===== config.mk =====
export PLATFORM = asap7
export DESIGN_NAME = frame_101_tx
export DESIGN_NICKNAME = d
export VERILOG_FILES = /design/src/rtl/frame_101_pkg.sv /design/src/rtl/frame_101_shifter.sv /design/src/rtl/frame_101_tx.sv
export SDC_FILE = /design/constraint.sdc
export NUM_CORES = 1
export LEC_CHECK = 0
export BUFFER_PORTS_ARGS = -buffer_cell BUFx3_ASAP7_75t_R
export CORE_MARGIN = 1.2
export CORE_UTILIZATION = 45
export CORNER = TC
export CTS_BUF_LIST = BUFx8_ASAP7_75t_R
export CTS_CLUSTER_SIZE = 30
export DETAILED_ROUTE_END_ITERATION = 6
export PLACE_DENSITY = 0.71
export SLEW_MARGIN = 20
export SYNTH_ARGS = -nofsm -noshare
export SYNTH_HDL_FRONTEND = slang
export SYNTH_SLANG_ARGS = --single-unit

===== constraint.sdc =====
# times in ps, capacitances in fF
create_clock -name clk -period 490 [get_ports clk]
set_clock_uncertainty 15 [all_clocks]
set_input_delay 0 -clock clk [delete_from_list [all_inputs] [get_ports clk]]
set_output_delay 0 -clock clk [all_outputs]
set_load 5 [all_outputs]

===== src/rtl/frame_101_pkg.sv =====
// +----------------------------------------------------------------------------+
// | Module      : frame_101_pkg                                                |
// | Description : Shared states, sync marker and helpers for frame_101_tx.     |
// | Revision    : 1.0 - initial release                                        |
// +----------------------------------------------------------------------------+
`default_nettype none

package frame_101_pkg;

   typedef enum logic [2:0] {
      IDLE   = 3'd0,
      SYNC   = 3'd1,
      DATA   = 3'd2,
      PARITY = 3'd3,
      GAP    = 3'd4
   } state_e;

   localparam logic [2:0] SYNC_PATTERN = 3'b101;
   localparam int         SYNC_LEN     = 3;
   // Two zeros are the least that return a 101 detector to idle.
   localparam int         GAP_LEN_MIN  = 2;

   function automatic int max3(input int a, input int b, input int c);
      int m;
      m = (a > b) ? a : b;
      return (m > c) ? m : c;
   endfunction

   // Marker bit for a given position, first-sent bit first.
   function automatic logic sync_bit(input logic [1:0] idx);
      logic [1:0] pos;
      pos = 2'(SYNC_LEN - 1) - idx;
      return SYNC_PATTERN[pos];
   endfunction

endpackage

`default_nettype wire


===== src/rtl/frame_101_shifter.sv =====
// +----------------------------------------------------------------------------+
// | Module      : frame_101_shifter                                            |
// | Description : Load/shift-left payload register with MSB taps and, when     |
// |               FRAME_101_TX_PARITY_EN is defined, a captured even parity.   |
// | Revision    : 1.0 - initial release                                        |
// +----------------------------------------------------------------------------+
`default_nettype none

module frame_101_shifter #(
   parameter int DATA_W = 8
) (
   input  logic              clk,
   input  logic              reset,
   input  logic              load_i,
   input  logic              shift_i,
   input  logic [DATA_W-1:0] data_i,
   output logic              msb_o,
`ifdef FRAME_101_TX_PARITY_EN
   output logic              parity_o,
`endif
   output logic              next_msb_o
);

   logic [DATA_W-1:0] shreg_q;
   logic [DATA_W-1:0] w_shl;

   always_ff @(posedge clk) begin
      if (reset) begin
         shreg_q <= '0;
      end else if (load_i) begin
         shreg_q <= data_i;
      end else if (shift_i) begin
         shreg_q <= w_shl;
      end
   end

   assign msb_o = shreg_q[DATA_W-1];

   // next_msb_o is the bit that becomes the MSB after the pending shift.
   generate
      if (DATA_W > 1) begin : g_wide
         assign w_shl      = {shreg_q[DATA_W-2:0], 1'b0};
         assign next_msb_o = shreg_q[DATA_W-2];
      end else begin : g_narrow
         assign w_shl      = '0;
         assign next_msb_o = 1'b0;
      end
   endgenerate

`ifdef FRAME_101_TX_PARITY_EN
   logic parity_q;

   always_ff @(posedge clk) begin
      if (reset) begin
         parity_q <= 1'b0;
      end else if (load_i) begin
         parity_q <= ^data_i;
      end
   end

   assign parity_o = parity_q;
`endif

endmodule

`default_nettype wire


===== src/rtl/frame_101_tx.sv =====
// +----------------------------------------------------------------------------+
// | Module      : frame_101_tx                                                 |
// | Description : Framed serial transmitter (101 marker, payload MSB first,    |
// |               optional even parity via FRAME_101_TX_PARITY_EN, zero gap).  |
// | Revision    : 1.0 - initial release                                        |
// +----------------------------------------------------------------------------+
`default_nettype none

module frame_101_tx
   import frame_101_pkg::*;
#(
   parameter int DATA_W  = 8,
   parameter int GAP_LEN = 2
) (
   input  logic              clk,
   input  logic              reset,
   input  logic [DATA_W-1:0] tx_data,
   input  logic              tx_valid,
   output logic              tx_ready,
   output logic              out_bit,
   output logic              out_valid,
   output logic              busy,
   output logic              frame_done
);

   localparam int                 C_CNT_W     = $clog2(max3(DATA_W, GAP_LEN, SYNC_LEN) + 1);
   localparam logic [C_CNT_W-1:0] C_ONE       = C_CNT_W'(1);
   localparam logic [C_CNT_W-1:0] C_SYNC_LAST = C_CNT_W'(SYNC_LEN - 1);
   localparam logic [C_CNT_W-1:0] C_DATA_LAST = C_CNT_W'(DATA_W - 1);
   localparam logic [C_CNT_W-1:0] C_GAP_LAST  = C_CNT_W'(GAP_LEN - 1);

   state_e             state_q, state_d;
   logic [C_CNT_W-1:0] cnt_q, cnt_d;
   logic               tx_ready_q, tx_ready_d;
   logic               out_bit_q, out_bit_d;
   logic               out_valid_q, out_valid_d;
   logic               busy_q, busy_d;
   logic               frame_done_q, frame_done_d;

   logic               w_accept;
   logic               w_msb;
   logic               w_next_msb;
`ifdef FRAME_101_TX_PARITY_EN
   logic               w_parity;
`endif

   assign w_accept = tx_valid && tx_ready_q;

   frame_101_shifter #(
      .DATA_W (DATA_W)
   ) u_shifter (
      .clk        (clk),
      .reset      (reset),
      .load_i     (w_accept),
      .shift_i    (state_q == DATA),
      .data_i     (tx_data),
      .msb_o      (w_msb),
`ifdef FRAME_101_TX_PARITY_EN
      .parity_o   (w_parity),
`endif
      .next_msb_o (w_next_msb)
   );

   always_ff @(posedge clk) begin
      if (reset) begin
         state_q      <= IDLE;
         cnt_q        <= '0;
         tx_ready_q   <= 1'b1;
         out_bit_q    <= 1'b0;
         out_valid_q  <= 1'b0;
         busy_q       <= 1'b0;
         frame_done_q <= 1'b0;
      end else begin
         state_q      <= state_d;
         cnt_q        <= cnt_d;
         tx_ready_q   <= tx_ready_d;
         out_bit_q    <= out_bit_d;
         out_valid_q  <= out_valid_d;
         busy_q       <= busy_d;
         frame_done_q <= frame_done_d;
      end
   end

   always_comb begin
      state_d = state_q;
      cnt_d   = cnt_q + C_ONE;
      unique case (state_q)
         IDLE: begin
            cnt_d = '0;
            if (w_accept) state_d = SYNC;
         end
         SYNC: begin
            if (cnt_q == C_SYNC_LAST) begin
               state_d = DATA;
               cnt_d   = '0;
            end
         end
         DATA: begin
            if (cnt_q == C_DATA_LAST) begin
`ifdef FRAME_101_TX_PARITY_EN
               state_d = PARITY;
`else
               state_d = GAP;
`endif
               cnt_d   = '0;
            end
         end
`ifdef FRAME_101_TX_PARITY_EN
         PARITY: begin
            state_d = GAP;
            cnt_d   = '0;
         end
`endif
         GAP: begin
            if (cnt_q == C_GAP_LAST) begin
               state_d = IDLE;
               cnt_d   = '0;
            end
         end
         default: begin
            state_d = IDLE;
            cnt_d   = '0;
         end
      endcase
   end

   // Outputs are registered from the next state, so they line up with it.
   always_comb begin
      out_bit_d = 1'b0;
      unique case (state_d)
         SYNC:    out_bit_d = sync_bit(2'(cnt_d));
         DATA:    out_bit_d = (state_q == DATA) ? w_next_msb : w_msb;
`ifdef FRAME_101_TX_PARITY_EN
         PARITY:  out_bit_d = w_parity;
`endif
         default: out_bit_d = 1'b0;
      endcase
      out_valid_d  = (state_d == SYNC) || (state_d == DATA) || (state_d == PARITY);
      busy_d       = (state_d != IDLE);
      tx_ready_d   = (state_d == IDLE);
      frame_done_d = (state_d == GAP) && (cnt_d == C_GAP_LAST);
   end

   assign tx_ready   = tx_ready_q;
   assign out_bit    = out_bit_q;
   assign out_valid  = out_valid_q;
   assign busy       = busy_q;
   assign frame_done = frame_done_q;

endmodule

`default_nettype wire


==> key figures, run 1 <==
Hold path
  • Worst Hold Class: in2reg
  • HP Start: tx_valid

Critical path
  • Slowest cell delay on critical path: between 80 and 90 ps
  • Slowest cell on crit path: DFFHQNx1
  • Worst flop-to-flop path endpoint: frame_done
  • Register-to-register setup slack: between 200 and 250 ps
  • Worst Setup Start Kind: flop
  • Register-to-Register Path Depth: 5
  • Worst Setup EP: frame_done
  • Crit end category: flop
  • Crit Path Class: reg2reg
  • Cells along the critical path: INVx1 > AND3x1 > AO221x2 > NAND2x1 > AND5x2
  • CP startpoint: state_q[1]
  • Critical-path maximum fanout: 11
  • Worst EP arrival: between 300 and 400 ps
  • CP Data Required Time: 508 ps
  • Worst flop-to-flop path startpoint: state_q[1]

Yosys
  • Post-synthesis simple-gate area fraction: 29.78%
  • Post-synthesis cell type count: 30
  • Synth Net Count: approximately 140
  • Compound-Gate Fraction of Synth Area: 21.51%
  • Yosys warns: 1
  • Fraction of synthesized cell area in xor and xnor cells: between 2 and 3%
  • Mapped Cells: about 130
  • Syn Std Cell Area: between 15 and 20 um^2
  • Dominant combinational cell family by area after synthesis: simple AND/OR/NAND/NOR gates
  • Seq/Total Area, Yosys: between 30 and 40%
  • Predominant post-synthesis flop cell: DFFHQNx1
  • Post-synth ARST share: 0%
  • Adder-cell share of the synthesized area: 0%
  • Flops & latches, synth: 20
  • Syn avg cell area: 0.1355 um^2

Cells and area
  • Commonest non-fill, non-tap cells in the layout: 28 x BUFx2, 20 x DFFHQNx1, 15 x BUFx3, 13 x AND3x1
  • P&R area growth vs syn: 23.58%
  • Count of nets after finishing: approximately 170
  • Layout cell share with drive strength beyond 1: approximately half
  • Final Cell Area: 20.94 um^2
  • Most common cell after layout, fill and taps aside: BUFx2
  • ANT cells: 0

Drt
  • Final WL: 270 um
  • Vias/cell: around 5.8
  • Vias: ~1.2k
  • Number of DRC markers in iteration 0: 25
  • Drt drc: 0
  • DRT Pass-1 Iters: 2
  • WL/cell: between 1 and 1.5 um
  • Detail Route Antenna Nets: 0

Pwr
  • Pleak: around 19 nW
  • Worst VDD drop: between 2000 and 2500 uV
  • Power per cell area: between 5000 and 6000 mW/mm^2

CTS
  • Max Buffers Root-to-Sink: 2
  • Clk pin slew, worst setup/hold paths: 15 ps
  • H-tree depth: 1
  • Hold bufs inserted after CTS: 28
  • Root Driver: BUFx8
  • Clock sinks: 20
  • Worst-skew pair later-pin latency: 45 ps
  • CTS tree: built
  • Post-CTS setup buffer count: 0
  • CTS Buf Count: 3
  • Post-CTS Resized: 0

STA
  • Fmax: ~3500 MHz
  • Post-Route Setup TNS: 0 ps
  • Period Utilization, post-route: approximately three fifths
  • Worst slew pin tran: 98.22 ps
  • # setup viols final: 0
  • Final slew viol count: 0
  • Final hold vios: 0
  • Worst slew margin: just under 70%
  • Fin crit period: around 290 ps
  • Unrepaired setup endpoints after global routing: no

Floorplan
  • Die area: between 70 and 80 um^2
  • I/O pins: 16
  • Die Y: around 8.5 um
  • # rows: 22
  • Initial Utilization: 47.16%
  • Placeable Area: approximately 36 um^2
  • Die X: 8.535 um

GRT
  • Vias in the first global route: 1158
  • First-pass GRT wire length: about 450 um
  • Overflow after GRT: 0
  • All-Layer GR Usage: under 10%
  • Largest net degree at the start of global routing: 15

Place
  • PortBufs: 15
  • Dpl cell area: between 15 and 20 um^2
  • GP Congestion: 0.4926
  • HPWL after DPL: around 190 um

Flow run
  • Max-Cap Viols: 0

Outcome
  • Status: finished, final reports clean
==> cells in the mapped netlist, types with 3 or more instances <==
cell,instances,share of area [%]
AND2x2,11,5.7
AND3x1,13,6.7
AND4x1,5,3.0
AO21x1,3,1.5
AOI211x1,7,7.2
BUFx3,4,2.1
BUFx6f,5,4.3
DFFHQNx1,20,34
INVx1,11,2.8
NAND2x1,4,2.1
NOR2x1,4,2.1
OA21x2,9,5.4
OR3x1,6,3.1
==> through the flow <==
stage               util, %  instances  hold WS (ps)  power (mW)  worst slack [ps]
CTS                   58.28        204         2.940      0.1219             202.7
detailed placement    50.65        172        -1.361     0.07589             198.7
finish                58.28        204         3.792      0.1218             202.0
floorplan                 -        125        -20.29     0.07303             234.4
global placement      50.65        172        -1.937     0.07582             202.5
global route          58.28        204         5.221      0.1245             192.0
==> how the worst min path moves through the flow <==
stage,end,slack [ps],cells past startpoint
after floorplan,u_shifter.shreg_q[0],-20,1
after global placement,u_shifter.shreg_q[0],-2,2
after detailed placement,u_shifter.shreg_q[0],-1,2
after CTS,state_q[0],3,4
after global routing,u_shifter.shreg_q[2],5,4
final,u_shifter.shreg_q[2],4,4
==> registers in the layout (all words and copies together) (netlist names) <==
register	count
out_valid	1
frame_done	1
u_shifter.shreg_q	8
busy	1
out_bit	1
tx_ready	1
cnt_q	4
state_q	3
==> logic make-up (layout without fill, tap and decap cells) <==
family          count (synthesis)  after routing
xor+xnor                        3              3
flops                          20             20
buf+inv                        25             60
compound gates                 28             28
simple gates                   49             49
==> final cells by class <==
cell class | count | area, um^2
fillers | 170 | 14.99
flip-flops and latches | 20 | 5.832
repair buffers | 43 | 3.353
well taps | 44 | 1.283
inverters | 13 | 0.5978
clock buffers | 4 | 0.6998
multi-input cells | 80 | 9.171
==> metal layers <==
| layer | vias to the layer above | part of all wire (%) | GRT usage, % | wire [um] |
|---|---|---|---|---|
| M1 | 497 | - | - | - |
| M2 | 624 | 39 | 10.36 | 106 |
| M3 | 48 | 49 | 10.04 | 132 |
| M4 | 10 | 8.5 | 2.525 | 23 |
| M5 | 0 | 2.6 | 1.166 | 7 |
| M6 | 0 | 0 | 0 | 0 |
| M7 | - | 0 | 0 | 0 |
==> critical path: cells and delay by family (launching register included) <==
kind | cells | cell delay, ps
buffers and inverters | 1 | 31
and+or+nand+nor | 3 | 98
DFF | 1 | 85
AOI/OAI and AO/OA | 1 | 47
==> power breakdown <==
| part | internal (mW) | switching, mW |
|---|---|---|
| sequential | 0.0522 | 0.00251 |
| combinational | 0.0134 | 0.0103 |
| clock | 0.0277 | 0.0157 |
No activity file was read; power rests on OpenSTA's default activity.
==> run 2, diff against run 1 <==
- ABC_AREA: unset -> 1
- PLACE_DENSITY: 0.71 -> 0.73
- clock period: 490 -> 240 ps (I/O delays scaled with it)
==> key figures, run 2 <==
GRT
  • Largest net degree at the start of global routing: 12
  • Vias in the first global route: between 1k and 1.5k
  • First-pass GRT wire length: 483 um
  • All-Layer GR Usage: 4.885%
  • Overflow after GRT: 0

Critical path
  • CP Data Required Time: around 260 ps
  • Worst EP arrival: about 250 ps
  • Crit Path Class: reg2reg
  • Register-to-register setup slack: between 3 and 4 ps
  • Critical-path maximum fanout: 3
  • Worst Setup Start Kind: flop
  • Register-to-Register Path Depth: 8
  • Worst flop-to-flop path endpoint: frame_done
  • Crit end category: flop
  • Worst Setup EP: frame_done
  • CP startpoint: state_q[0]
  • Worst flop-to-flop path startpoint: state_q[0]

Floorplan
  • Die area: between 70 and 80 um^2
  • I/O pins: 16
  • # rows: 22
  • Die Y: roughly 8.6 um
  • Die X: 8.575 um
  • Placeable Area: between 30 and 40 um^2
  • Initial Utilization: between 40 and 50%

Yosys
  • Synth top cells by count: 20 x DFFHQNx1, 17 x NOR2x1, 14 x INVx1, 10 x NAND2x2, 9 x NAND2x1
  • Synth top area share: between 30% and 40%
  • Yosys warns: 1
  • Predominant post-synthesis flop cell: DFFHQNx1
  • Post-synthesis cell type count: 27
  • Seq/Total Area, Yosys: roughly 34%
  • Cell with the most instances after synthesis: DFFHQNx1
  • Post-synth ARST share: 0%
  • Flops & latches, synth: 20
  • Main area contributors after synthesis: DFFHQNx1 34%, NOR2x1 8.7%, NAND2x2 8.5%
  • Syn Std Cell Area: roughly 17 um^2
  • Area leader, netlist: DFFHQNx1
  • Mapped Cells: between 100 and 150
  • Syn avg cell area: ~0.13 um^2
  • Synth Net Count: roughly 140

STA
  • Worst slew margin: 81.27%
  • Period Utilization, post-route: around 99%
  • Post-Route Setup TNS: 0 ps
  • Fmax: 4222 MHz
  • Final setup margin: 3.173 ps
  • Final slew viol count: 0
  • # setup viols final: 0
  • Worst slew pin tran: ~60 ps
  • Final hold vios: 0
  • Fin Hold WS: approximately 0.3 ps
  • Unrepaired setup endpoints after global routing: yes
  • Fin crit period: between 200 and 250 ps

Pwr
  • Pleak: ~24 nW
  • Net switching fraction of the power: approximately a quarter
  • Net Switching: 0.06708 mW
  • Clock group share of total power: between 30% and 40%
  • P_int: roughly 0.19 mW
  • Share of total power in combinational logic: around a quarter
  • Power per cell area: 10940 mW/mm^2
  • Worst VDD drop: approximately 3700 uV
  • Sequential Power Share: roughly 43%

Cells and area
  • Largest regs: u_shifter.shreg_q (8), cnt_q (4), state_q (3)
  • Cell Count, Final, Fillers Out: 231
  • Most common cell after layout, fill and taps aside: BUFx3
  • ANT cells: 0
  • Largest Register: u_shifter.shreg_q
  • Max reg flops: 8
  • Layout cell share with drive strength beyond 1: a little under three fifths
  • Fin util: around two thirds
  • Count of nets after finishing: about 200
  • P&R area growth vs syn: 37.98%
  • Commonest non-fill, non-tap cells in the layout: 26 x BUFx3, 23 x BUFx2, 18 x DFFHQNx1, 15 x NOR2x1, 12 x INVx1
  • Fill cells: approximately 180

Drt
  • Drt drc: 0
  • Number of DRC markers in iteration 0: 1
  • Final WL: ~270 um
  • Vias: around 1.2k
  • Vias/cell: around 5.1
  • Detail Route Antenna Nets: 0
  • WL/cell: about 1.2 um
  • DRT Pass-1 Iters: 2

Place
  • Place WS: -6.524 ps
  • HPWL after DPL: roughly 210 um
  • PortBufs: 15
  • Placed insts: about 200
  • GP Congestion: between 0.4 and 0.5

CTS
  • CTS tree: built
  • Clock sinks: 20
  • Worst-skew pair later-pin latency: 44 ps
  • Max Buffers Root-to-Sink: 2
  • Root Driver: BUFx8
  • H-tree depth: 1
  • Clk pin slew, worst setup/hold paths: 15 ps
  • CTS Buf Count: 3

Flow run
  • Max-Cap Viols: 0

Outcome
  • Status: finished, final reports clean

Hold path
  • Worst Hold Class: in2reg
## run 2: cell types whose count changed in the layout (fill, tap and decap cells not counted), sizes merged, moves of 6 or more
| cell | delta |
|---|---|
| AND3 | -10 |
| AOI211 | -7 |
| BUF | +12 |
| INV | +9 |
| NAND2 | +14 |
| NOR2 | +18 |
| OAI21 | +6 |
## run 2: worst min-delay path by stage
| stage | cells past startpoint | from | slack (ps) | to |
|---|---|---|---|---|
| 2_1_floorplan | 2 | tx_data[2] | -7 | u_shifter.shreg_q[2] |
| 3_3_place_gp | 3 | tx_data[6] | 10 | u_shifter.shreg_q[6] |
| 3_5_place_dp | 3 | tx_data[5] | 11 | u_shifter.shreg_q[5] |
| 4_1_cts | 4 | tx_data[3] | 0.4 | u_shifter.shreg_q[3] |
| 5_1_grt | 4 | tx_data[3] | 1 | u_shifter.shreg_q[3] |
| 6_report | 4 | tx_data[3] | 0.3 | u_shifter.shreg_q[3] |
## run 2: logic make-up after synthesis
family / after synthesis / synth area share (%)
AOI/OAI and AO/OA: 25 / 16.99
DFF: 20 / 33.98
and+or+nand+nor: 59 / 37.30
xor gates and xnor gates: 2 / 1.869
buffers and inverters: 27 / 9.856
## run 2: repair_timing
item                                    4_1_cts  5_1_grt
resized for setup                             3        5
endpoints found under the hold margin        15        0
pin swaps                                     2        5
cloned                                        0        1
endpoints found under the setup margin        2        7
hold buffers                                 22        0
setup buffers                                 0        1
## run 2: worst max-delay path, stage by stage, from the launching register on
cell and delay, ps:
DFFHQNx1 67, BUFx3 30, NAND2x2 16, NOR2x2 17
NAND2x2 17, NAND2x1 15, OAI21x1 20, NAND2x1 14
NOR2x1 12
## run 2: through the flow
step	total power, mW	cell area, um^2
floorplan	0.1530	17.29
global placement	0.1665	20.94
detailed placement	0.1669	20.94
CTS	0.2589	23.31
global route	0.2658	23.68
finish	0.2591	23.68
## run 2: cell type report
type | count | area [um^2] | area share, %
multi-input cells | 86 | 9.812 | 41.44
flip-flops and latches | 20 | 5.861 | 24.75
repair buffers | 55 | 4.826 | 20.38
well taps | 44 | 1.283 | 5.419
inverters | 22 | 1.196 | 5.049
clock buffers | 4 | 0.6998 | 2.956
## run 2: power groups by stage
stage                     combinational (mW)  clock, mW  sequential [mW]
after global routing                  0.0636     0.0915            0.111
final                                 0.0606     0.0879            0.111
after detailed placement              0.0534          0            0.113
after floorplan                       0.0401          0            0.113
after global placement                0.0531          0            0.113
after CTS                             0.0600     0.0885            0.110
## run 2: layer usage
metal	global-route usage [%]	vias up	routed length [um]
M7	0	-	0
M6	0	0	0
M5	2.326	0	14
M4	1.416	13	11
M3	11.07	27	152
M2	8.704	621	92
M1	-	519	-
==> run 3, diff against run 2 <==
- CORE_UTILIZATION: 45 -> 25
- PLACE_DENSITY: 0.73 -> 0.48
- clock period: 240 -> 236 ps (I/O delays scaled with it)
==> key figures, run 3 (same netlist as run 2, synthesis figures left out) <==
GRT
  • Vias in the first global route: 1214
  • Overflow after GRT: 0
  • Largest net degree at the start of global routing: 12
  • All-Layer GR Usage: 3.484%
  • First-pass GRT wire length: 509 um

Critical path
  • Register-to-Register Path Depth: 9
  • CP startpoint: state_q[0]
  • Worst EP arrival: approximately 260 ps
  • Worst Setup Start Kind: flop
  • CP Data Required Time: about 260 ps
  • Worst flop-to-flop path endpoint: frame_done
  • Register-to-register setup slack: ~0.95 ps
  • Worst Setup EP: frame_done
  • Crit end category: flop
  • Crit Path Class: reg2reg
  • Worst flop-to-flop path startpoint: state_q[0]
  • Critical-path maximum fanout: 3

Outcome
  • Failing checks: hold timing
  • Status: finished with violations

Drt
  • DRT Pass-1 Iters: 3
  • Vias/cell: between 4 and 5
  • Drt drc: 0
  • Vias: roughly 1.2k
  • Detail Route Antenna Nets: 0
  • WL/cell: 1.150 um
  • Number of DRC markers in iteration 0: 2
  • Final WL: around 300 um

CTS
  • CTS tree: built
  • Clock sinks: 20
  • Clk pin slew, worst setup/hold paths: 15 ps
  • Root Driver: BUFx8
  • H-tree depth: 1
  • Max Buffers Root-to-Sink: 2
  • Worst-skew pair later-pin latency: about 45 ps
  • CTS Buf Count: 3

Cells and area
  • Count of nets after finishing: 207
  • Layout cell share with drive strength beyond 1: around three fifths
  • P&R area growth vs syn: 44.52%
  • Most common cell after layout, fill and taps aside: BUFx3
  • Largest Register: u_shifter.shreg_q
  • Largest regs: u_shifter.shreg_q (8), cnt_q (4), state_q (3)
  • Fin util: between 30% and 40%
  • Commonest non-fill, non-tap cells in the layout: 35 x BUFx3, 23 x BUFx2, 17 x DFFHQNx1, 14 x NOR2x1, 13 x NAND2x2
  • Max reg flops: 8
  • ANT cells: 0

Floorplan
  • Die Y: 10.69 um
  • Initial Utilization: 25.81%
  • Die X: 10.69 um
  • Placeable Area: 66.48 um^2
  • # rows: 30
  • Die area: between 100 and 150 um^2
  • I/O pins: 16

Pwr
  • Power per cell area: slightly above 10000 mW/mm^2
  • Net Switching: 0.06897 mW
  • Clock group share of total power: just under 30%
  • Share of total power in combinational logic: a little over a quarter
  • Overall power: 0.2545 mW
  • Worst VDD drop: ~2200 uV
  • P_int: roughly 0.19 mW
  • Pleak: roughly 25 nW
  • Net switching fraction of the power: 27.10%
  • Sequential Power Share: 44.2%

STA
  • Fin crit period: between 200 and 250 ps
  • # setup viols final: 0
  • Worst slew margin: around four fifths
  • Fin Hold WS: -0.4513 ps
  • Fmax: 4254 MHz
  • Final slew viol count: 0
  • Final setup margin: 0.9532 ps
  • Final hold vios: 1
  • Period Utilization, post-route: between 90% and 100%
  • Unrepaired setup endpoints after global routing: yes
  • Worst slew pin tran: between 50 and 60 ps

Hold path
  • Worst Hold Class: in2reg

Place
  • Place WS: -7.777 ps
  • GP Congestion: roughly 0.53
  • PortBufs: 15
  • HPWL after DPL: approximately 240 um

Flow run
  • Max-Cap Viols: 0
==> run 3: power groups by stage <==
stage	Combinational, mW	Sequential, mW	Clock [mW]
after detailed placement	0.0573	0.115	0
after global placement	0.0570	0.115	0
final	0.0676	0.112	0.0745
after global routing	0.0711	0.113	0.0777
after floorplan	0.0407	0.115	0
after CTS	0.0644	0.113	0.0748
==> run 3: per-stage QoR <==
step           instances  instance area (um^2)  hold WS [ps]  setup TNS (ps)
6_report             254                 24.80       -0.4513               0
5_1_grt              254                 24.80        0.4729          -51.36
4_1_cts              250                 24.14        0.5739          -2.969
3_5_place_dp         222                 21.62         10.75          -42.70
3_3_place_gp         222                 21.62         10.18          -30.09
2_1_floorplan        133                 17.31        -6.605          -44.16
==> run 3: worst min-delay path by stage <==
| stage | start | end | cells past startpoint |
|---|---|---|---|
| after floorplan | tx_data[2] | u_shifter.shreg_q[2] | 2 |
| after global placement | tx_data[5] | u_shifter.shreg_q[5] | 3 |
| after detailed placement | tx_data[6] | u_shifter.shreg_q[6] | 3 |
| after CTS | tx_data[1] | u_shifter.shreg_q[1] | 4 |
| after global routing | tx_data[1] | u_shifter.shreg_q[1] | 4 |
| final | tx_data[1] | u_shifter.shreg_q[1] | 4 |
==> run 3: critical path, stage by stage, from the launching register on <==
cell	delay, ps
DFFHQNx1	67
BUFx3	30
NAND2x2	16
NOR2x2	16
NAND2x2	19
INVx2	12
NOR2x2	14
NOR2x1	14
NAND2x1	15
NOR2x1	13
==> run 3: timing repair <==
item,CTS,global route
setup buffers,2,4
resized for setup,5,6
pin swaps,6,13
hold buffers,22,0
endpoints found under the setup margin,7,10
hold endpoints to repair,15,0
gates cloned,1,0
==> run 3: layout make-up <==
type                       instances  area, um^2
sequential                        20       5.876
timing repair buffer              63       5.468
clock buffer                       3      0.5249
fill                             321       41.68
inverter                          22       1.196
multi-input combinational         86       9.987
tap                               60       1.750
==> run 3: routing by layer <==
| layer | global-route usage, % | up-vias | wire, um |
|---|---|---|---|
| M7 | 0 | - | 0 |
| M6 | 0 | 0 | 0 |
| M5 | 1.042 | 0 | 6 |
| M4 | 1.148 | 12 | 12 |
| M3 | 7.667 | 29 | 161 |
| M2 | 6.902 | 629 | 112 |
| M1 | - | 534 | - |
